--- src/rtl/l1a_tag_fifo_pkg.sv ---
// Shared definitions for the L1A tag FIFO: default geometry, depth/count
// width helpers and the bit layout of the packed control-state word.
package l1a_tag_fifo_pkg;

   localparam int unsigned L1A_WIDTH_DEF  = 7;
   localparam int unsigned L1A_ADDR_W_DEF = 8;
   localparam int unsigned L1A_AFULL_DEF  = 192;

   // Low bits of the packed state word; pointers and count sit above them
   localparam int unsigned ST_FLAGS_W = 6;
   localparam int unsigned B_DV       = 0;
   localparam int unsigned B_UNF      = 1;
   localparam int unsigned B_OVF      = 2;
   localparam int unsigned B_AFULL    = 3;
   localparam int unsigned B_FULL     = 4;
   localparam int unsigned B_EMPTY    = 5;

   // DEPTH = 1 << ADDR_W; every entry is usable
   function automatic int unsigned fifo_depth(input int unsigned aw);
      return 32'd1 << aw;
   endfunction

   // Occupancy needs one extra bit to represent a completely full FIFO
   function automatic int unsigned cnt_width(input int unsigned aw);
      return aw + 32'd1;
   endfunction

endpackage

--- src/rtl/l1a_tag_fifo_ram.sv ---
// Tag storage: one write port and one registered read port. The read
// register reloads from the supplied hold value when no read happens, so
// under triplication a corrupted copy re-converges on the next edge.
module l1a_tag_fifo_ram
   import l1a_tag_fifo_pkg::*;
#(
   parameter int unsigned WIDTH  = L1A_WIDTH_DEF,
   parameter int unsigned ADDR_W = L1A_ADDR_W_DEF
) (
   input  logic              clk,
   input  logic              rst_n,
   input  logic              we,
   input  logic [ADDR_W-1:0] waddr,
   input  logic [WIDTH-1:0]  wdata,
   input  logic              re,
   input  logic [ADDR_W-1:0] raddr,
   input  logic [WIDTH-1:0]  hold,
   output logic [WIDTH-1:0]  rdata
);

   localparam int unsigned DEPTH = fifo_depth(ADDR_W);

   logic [WIDTH-1:0] mem [DEPTH];
   logic [WIDTH-1:0] rd_d;
   logic [WIDTH-1:0] rd_q;

   // Write port; contents are deliberately left uninitialised on reset
   always_ff @(posedge clk) begin
      if (we) mem[waddr] <= wdata;
   end

   // Select new read data on a read, otherwise keep the (voted) output
   always_comb begin
      rd_d = hold;
      if (re) rd_d = mem[raddr];
   end

   // Registered read port, cleared by reset so DOUT starts at zero
   always_ff @(posedge clk or negedge rst_n) begin
      if (!rst_n) rd_q <= '0;
      else        rd_q <= rd_d;
   end

   assign rdata = rd_q;

endmodule

--- src/rtl/tmr_vote.sv ---
// Bitwise 2-of-3 majority voter shared by all triplicated blocks.
module tmr_vote #(
   parameter int unsigned W = 1
) (
   input  logic [W-1:0] a,
   input  logic [W-1:0] b,
   input  logic [W-1:0] c,
   output logic [W-1:0] y
);

   assign y = (a & b) | (a & c) | (b & c);

endmodule

--- src/rtl/l1a_tag_fifo.sv ---
// Parametrised L1A tag FIFO between trigger accept and readout sequencer.
// All control state (pointers, count, flags, sticky errors, valid strobe)
// lives in one packed word per copy. With TMR every copy reloads from a
// next state computed from voted values, and every output is voted.
module l1a_tag_fifo
   import l1a_tag_fifo_pkg::*;
#(
   parameter int unsigned WIDTH     = L1A_WIDTH_DEF,
   parameter int unsigned ADDR_W    = L1A_ADDR_W_DEF,
   parameter int unsigned AFULL_THR = L1A_AFULL_DEF,
   parameter bit          TMR       = 1'b0
) (
   input  logic                              CLK,
   input  logic                              RST_N,
   input  logic                              PUSH,
   input  logic [WIDTH-1:0]                  DIN,
   input  logic                              POP,
   input  logic                              CLR_ERR,
   output logic [WIDTH-1:0]                  DOUT,
   output logic                              DOUT_VALID,
   output logic                              EMPTY,
   output logic                              FULL,
   output logic                              AFULL,
   output logic [cnt_width(ADDR_W)-1:0]      COUNT,
   output logic                              OVF,
   output logic                              UNF
);

   localparam int unsigned DEPTH = fifo_depth(ADDR_W);
   localparam int unsigned CW    = cnt_width(ADDR_W);
   localparam int unsigned SW    = 2 * ADDR_W + CW + ST_FLAGS_W;
   localparam int unsigned NC    = TMR ? 3 : 1;

   localparam logic [SW-1:0] ST_RST  = SW'(32'd1 << B_EMPTY);
   localparam logic [CW-1:0] DEPTH_C = CW'(DEPTH);
   localparam logic [CW-1:0] AFULL_C = CW'(AFULL_THR);

   // Elaboration-time parameter sanity
   if (WIDTH < 1 || WIDTH > 32) begin : g_bad_width
      $error("l1a_tag_fifo: WIDTH must be 1..32");
   end
   if (AFULL_THR < 1 || AFULL_THR > DEPTH) begin : g_bad_afull
      $error("l1a_tag_fifo: AFULL_THR must be 1..DEPTH");
   end

   // Voted (or single-copy) current state
   logic [SW-1:0]     st_v;
   logic [ADDR_W-1:0] wa_v, ra_v;
   logic [CW-1:0]     cnt_v;
   logic              empty_v, full_v, afull_v, ovf_v, unf_v, dv_v;
   logic [WIDTH-1:0]  dout_v;

   // Next state shared by every copy
   logic [SW-1:0]     st_d;
   logic [ADDR_W-1:0] wa_d, ra_d;
   logic [CW-1:0]     cnt_d;
   logic              empty_d, full_d, afull_d, ovf_d, unf_d, dv_d;
   logic              ce_wr, ce_rd;

   // Per-copy state and read data before voting
   logic [SW-1:0]     st_cp [NC];
   logic [WIDTH-1:0]  rd_cp [NC];

   assign {wa_v, ra_v, cnt_v, empty_v, full_v, afull_v, ovf_v, unf_v, dv_v} = st_v;

   // Accept/advance logic; flags are derived from the next occupancy
   always_comb begin
      ce_wr   = PUSH & ~full_v;
      ce_rd   = POP & ~empty_v;
      wa_d    = wa_v + ADDR_W'(ce_wr);
      ra_d    = ra_v + ADDR_W'(ce_rd);
      cnt_d   = cnt_v + CW'(ce_wr) - CW'(ce_rd);
      empty_d = (cnt_d == '0);
      full_d  = (cnt_d == DEPTH_C);
      afull_d = (cnt_d >= AFULL_C);
      // A fresh error in the same cycle as the clear keeps the flag set
      ovf_d   = (ovf_v & ~CLR_ERR) | (PUSH & full_v);
      unf_d   = (unf_v & ~CLR_ERR) | (POP & empty_v);
      dv_d    = ce_rd;
      st_d    = {wa_d, ra_d, cnt_d, empty_d, full_d, afull_d, ovf_d, unf_d, dv_d};
   end

   for (genvar i = 0; i < NC; i++) begin : g_cp
      logic [SW-1:0] st_q;

      // Control-state copy; reloads from the voted next state each edge
      always_ff @(posedge CLK or negedge RST_N) begin
         if (!RST_N) st_q <= ST_RST;
         else        st_q <= st_d;
      end

      assign st_cp[i] = st_q;

      // Addresses come from voted pointers so all storage copies track
      l1a_tag_fifo_ram #(
         .WIDTH  (WIDTH),
         .ADDR_W (ADDR_W)
      ) u_ram (
         .clk   (CLK),
         .rst_n (RST_N),
         .we    (ce_wr),
         .waddr (wa_v),
         .wdata (DIN),
         .re    (ce_rd),
         .raddr (ra_v),
         .hold  (dout_v),
         .rdata (rd_cp[i])
      );
   end

   if (TMR) begin : g_vote
      tmr_vote #(.W(SW)) u_vote_st (
         .a (st_cp[0]),
         .b (st_cp[1]),
         .c (st_cp[2]),
         .y (st_v)
      );
      tmr_vote #(.W(WIDTH)) u_vote_rd (
         .a (rd_cp[0]),
         .b (rd_cp[1]),
         .c (rd_cp[2]),
         .y (dout_v)
      );
   end else begin : g_single
      assign st_v   = st_cp[0];
      assign dout_v = rd_cp[0];
   end

   assign DOUT       = dout_v;
   assign DOUT_VALID = dv_v;
   assign EMPTY      = empty_v;
   assign FULL       = full_v;
   assign AFULL      = afull_v;
   assign COUNT      = cnt_v;
   assign OVF        = ovf_v;
   assign UNF        = unf_v;

endmodule

--- config.mk ---
export PLATFORM = asap7
export DESIGN_NAME = l1a_tag_fifo
export DESIGN_NICKNAME = d
export VERILOG_FILES = /design/src/rtl/l1a_tag_fifo_pkg.sv /design/src/rtl/l1a_tag_fifo_ram.sv /design/src/rtl/tmr_vote.sv /design/src/rtl/l1a_tag_fifo.sv
export SDC_FILE = /design/constraint.sdc
export NUM_CORES = 2
export LEC_CHECK = 0
export BUFFER_PORTS_ARGS = -buffer_cell BUFx2_ASAP7_75t_R
export CAP_MARGIN = 10
export CORE_MARGIN = 2.5
export CORE_UTILIZATION = 66
export CORNER = TC
export DETAILED_ROUTE_END_ITERATION = 12
export PLACE_DENSITY = 0.82
export SLEW_MARGIN = 10
export SYNTH_ARGS = -nofsm -noshare
export SYNTH_HDL_FRONTEND = slang
export SYNTH_SLANG_ARGS = --single-unit
--- constraint.sdc ---
# times in ps, capacitances in fF
create_clock -name CLK -period 705 [get_ports CLK]
set_input_delay 70.5 -clock CLK [delete_from_list [all_inputs] [get_ports CLK]]
set_output_delay 70.5 -clock CLK [all_outputs]
set_load 5 [all_outputs]
==> results by group <==
Power and ir drop
  • Leakage: between 1 and 1.5 µW
  • Switching power: between 4000 and 5000 µW
  • Sequential share of power: between 30% and 40%
  • Clock power share: about a fifth
  • Maximum vdd drop: between 6 and 7 mV
  • P_int: ~8700 µW
  • Combinational power share: between 40% and 50%
  • PwrDens: ~11000 nW/µm²
  • Switching share of power: 34.33%
  • Total power: 13310 µW

Global routing
  • GRT M2 Usage: roughly a third
  • First-pass GRT wire length: 43120 µm
  • Vias in the first global route: 72655
  • Total Routing Usage GR: ~15%
  • Largest net degree at the start of global routing: between 150 and 200
  • GR Util M4: approximately 4.5%
  • Overflow after GRT: 0
  • M3 Use GR: between 30% and 40%
  • Layer with the highest usage: M2

Floorplan
  • Die width: 48.32 µm
  • Core Rows: between 150 and 200
  • Die Ht: 48.32 µm
  • Top Ports: 34
  • Starting Density: 66.71%
  • Die ar.: approximately 2300 µm²
  • Core Region: approximately 1900 µm²

Drt
  • DRT Pass-1 Iters: 4
  • Vias: 84498
  • # DRC: 0
  • DR WL/cell: ~3.1 µm
  • First DRT Iteration DRCs: between 2000 and 2500
  • Via-to-Cell Ratio: 8.969
  • Routed wire length: around 30000 µm
  • Final ANT Viol Nets: 0

Cells and area
  • Ant diodes: 0
  • Commonest non-fill, non-tap cell in the layout: AO21x1
  • Post-route insts no fill: around 9400
  • Fraction of final layout cells sized beyond drive strength 1: about a fifth
  • Most frequent cells in the layout: AO21x1, DFFHQNx1, NOR2x1
  • Net count, final: about 9000
  • Area growth from synthesis to layout: 1.629%

Outcome
  • Failing checks: slew limit
  • Run status: finished with violations

Critical path
  • Worst setup path end: g_cp[0].u_ram.rdata[2]
  • CP required: ~800 ps
  • R2R cell count: 9
  • Worst Setup SP: g_cp[0].st_q[17]
  • Crit Reg-Reg Endpoint: g_cp[0].u_ram.rdata[2]
  • CP startpoint kind: flop
  • Worst path arrival time: roughly 700 ps
  • FF-to-FF Start: g_cp[0].st_q[17]
  • Reg2Reg Setup Slack: slightly above 90 ps
  • Crit Path Max Fanout: between 70 and 80
  • CP endpoint kind: flop
  • Crit path kind: reg2reg

Synth
  • Post-synth cell types: 45
  • Asr flop ratio synth: 2.077%
  • Post-synthesis sequential area ratio: between 40% and 50%
  • Syn Area/Cell: 0.1300 µm²
  • Adder-cell share of the synthesized area: 0.01648%
  • Main synth FF type: DFFHQNx1
  • Seq cells post-synth: around 1800
  • Simple-gate portion of the synthesized area: 23.27%
  • Compound-cell area share of the yosys netlist: between 20% and 30%
  • Largest family of logic cells by synthesized area: compound AO/OA/AOI/OAI gates
  • Gate Count Post-Synth: approximately 9500
  • Total number of yosys warnings: 1
  • XOR/XNOR Fraction of Synth Area: less than 1%
  • Synthesized area: approximately 1200 µm²

Clock tree
  • CTS tree: built
  • Htree depth: 3
  • Clock slew at reported path FFs: between 20 and 25 ps
  • Clk Latency, worst-skew pair: 109 ps
  • Clk root buf: BUFx16f
  • Clk sinks: roughly 1800
  • Clk buf depth: 3
  • CTS buffer count: 95

STA
  • Final setup violation count: 0
  • Slew Limit Fails: 38
  • Hold slack: approximately 19 ps
  • Hold Violations, Final: 0
  • Min cycle time layout: 611.6 ps
  • Worst Skew: around 15 ps
  • Final period utilization: between 80% and 90%
  • Highest clock rate: between 1.5 and 2 GHz
  • Unrepaired setup endpoints after global routing: no
  • Slew headroom: -8.047%
  • Worst-margin pin slew: 345.7 ps
  • TNS Setup: 0 ps

Placed design
  • Routability Congestion: 0.6018
  • Post-DP HPWL: around 18000 µm
  • IO buf count: 33
  • Placed cells: 9233

Worst hold path
  • Min-Delay Path Class: in2reg

Run
  • Max-Cap Viols: 0
## cell families after synthesis
family                     after synthesis
and+or+nand+nor                       3281
AOI/OAI and AO/OA                     3146
DFF                                   1830
buffers and inverters                 1239
xor gates and xnor gates                27
adders and majority gates                1
other                                    1
## layout make-up
type                       instances  area, µm²
tap                              398      11.61
clock inverter                    16      3.033
multi-input combinational       6455      618.8
inverter                         359      16.01
fill                            8848      598.1
timing repair buffer             164      18.14
clock buffer                     161      52.62
tie                               38      1.662
sequential                      1830      537.0
## layer usage
layer | part of all wire (%) | vias to the layer above | wire, µm
M4 | 16 | 517 | 4621
M3 | 49 | 6740 | 14340
M1 | - | 30853 | -
M6 | 0.051 | 0 | 15
M2 | 33 | 46371 | 9804
M7 | 0 | - | 0
M5 | 2.4 | 17 | 709
## state kept, by name (all words and copies together) (netlist names)
name	cells
g_cp.st_q	31
g_cp.u_ram.mem	1792
g_cp.u_ram.rdata	7
## how the worst min path moves through the flow
| stage | startpoint | end | slack, ps | cells after the start |
|---|---|---|---|---|
| 2_1_floorplan | RST_N | g_cp[0].st_q[5] | 44 | 0 |
| 3_3_place_gp | g_cp[0].u_ram.mem[253][6] | g_cp[0].u_ram.mem[253][6] | 55 | 1 |
| 3_5_place_dp | g_cp[0].u_ram.mem[253][6] | g_cp[0].u_ram.mem[253][6] | 56 | 1 |
| 4_1_cts | CLR_ERR | g_cp[0].st_q[1] | 4 | 5 |
| 5_1_grt | DIN[2] | g_cp[0].u_ram.mem[224][2] | 13 | 2 |
| 6_report | DIN[2] | g_cp[0].u_ram.mem[224][2] | 19 | 2 |
## repair_timing
action,CTS,global route
resized for setup,0,0
hold endpoints to repair,41,0
setup buffers,0,0
hold buffers,10,0
## critical path: stages, from the launching register on
cell	delay, ps
DFFASRHQNx1	88
INVx4	39
AND2x2	62
BUFx10	53
OA211x2	89
OR4x1	47
AO32x1	41
AND2x2	23
AO221x1	40
OA211x2	37
## stage by stage
stage	area (µm²)	util (%)	setup slack, ps
after floorplan	1240	-	270.0
final	1259	67.79	93.38
after global routing	1259	67.79	111.8
after global placement	1202	64.73	160.4
after detailed placement	1202	64.73	159.0
after CTS	1258	67.77	145.8
## Yosys cell counts (44+ instances only)
cell      instances  share of area (%)
OA211x2         502                4.7
NAND2x1         675                4.8
INVx1           358                1.3
BUFx2           784                4.6
OA33x2           55               0.65
NOR2x1         1711                 12
DFFHQNx1       1792                 42
AOI211x1        171                2.4
AO221x1          52               0.61
AND2x2          330                2.3
AND3x1          130               0.92
BUFx3            72               0.51
AO33x2           44               0.52
OR2x2           319                2.3
OR4x1            59               0.49
OA21x2          148                1.2
OR3x1            44               0.31
AO21x1         1954                 14
OAI21x1         144                1.4
## power groups by stage
stage / clock network, µW / registers, µW / logic (µW)
2_1_floorplan: 0 / 5130 / 4630
3_3_place_gp: 0 / 5220 / 5260
3_5_place_dp: 0 / 5230 / 5290
4_1_cts: 2760 / 5130 / 5320
5_1_grt: 2850 / 5160 / 5560
6_report: 2770 / 5120 / 5420
Power figures use the tool's default switching activity.
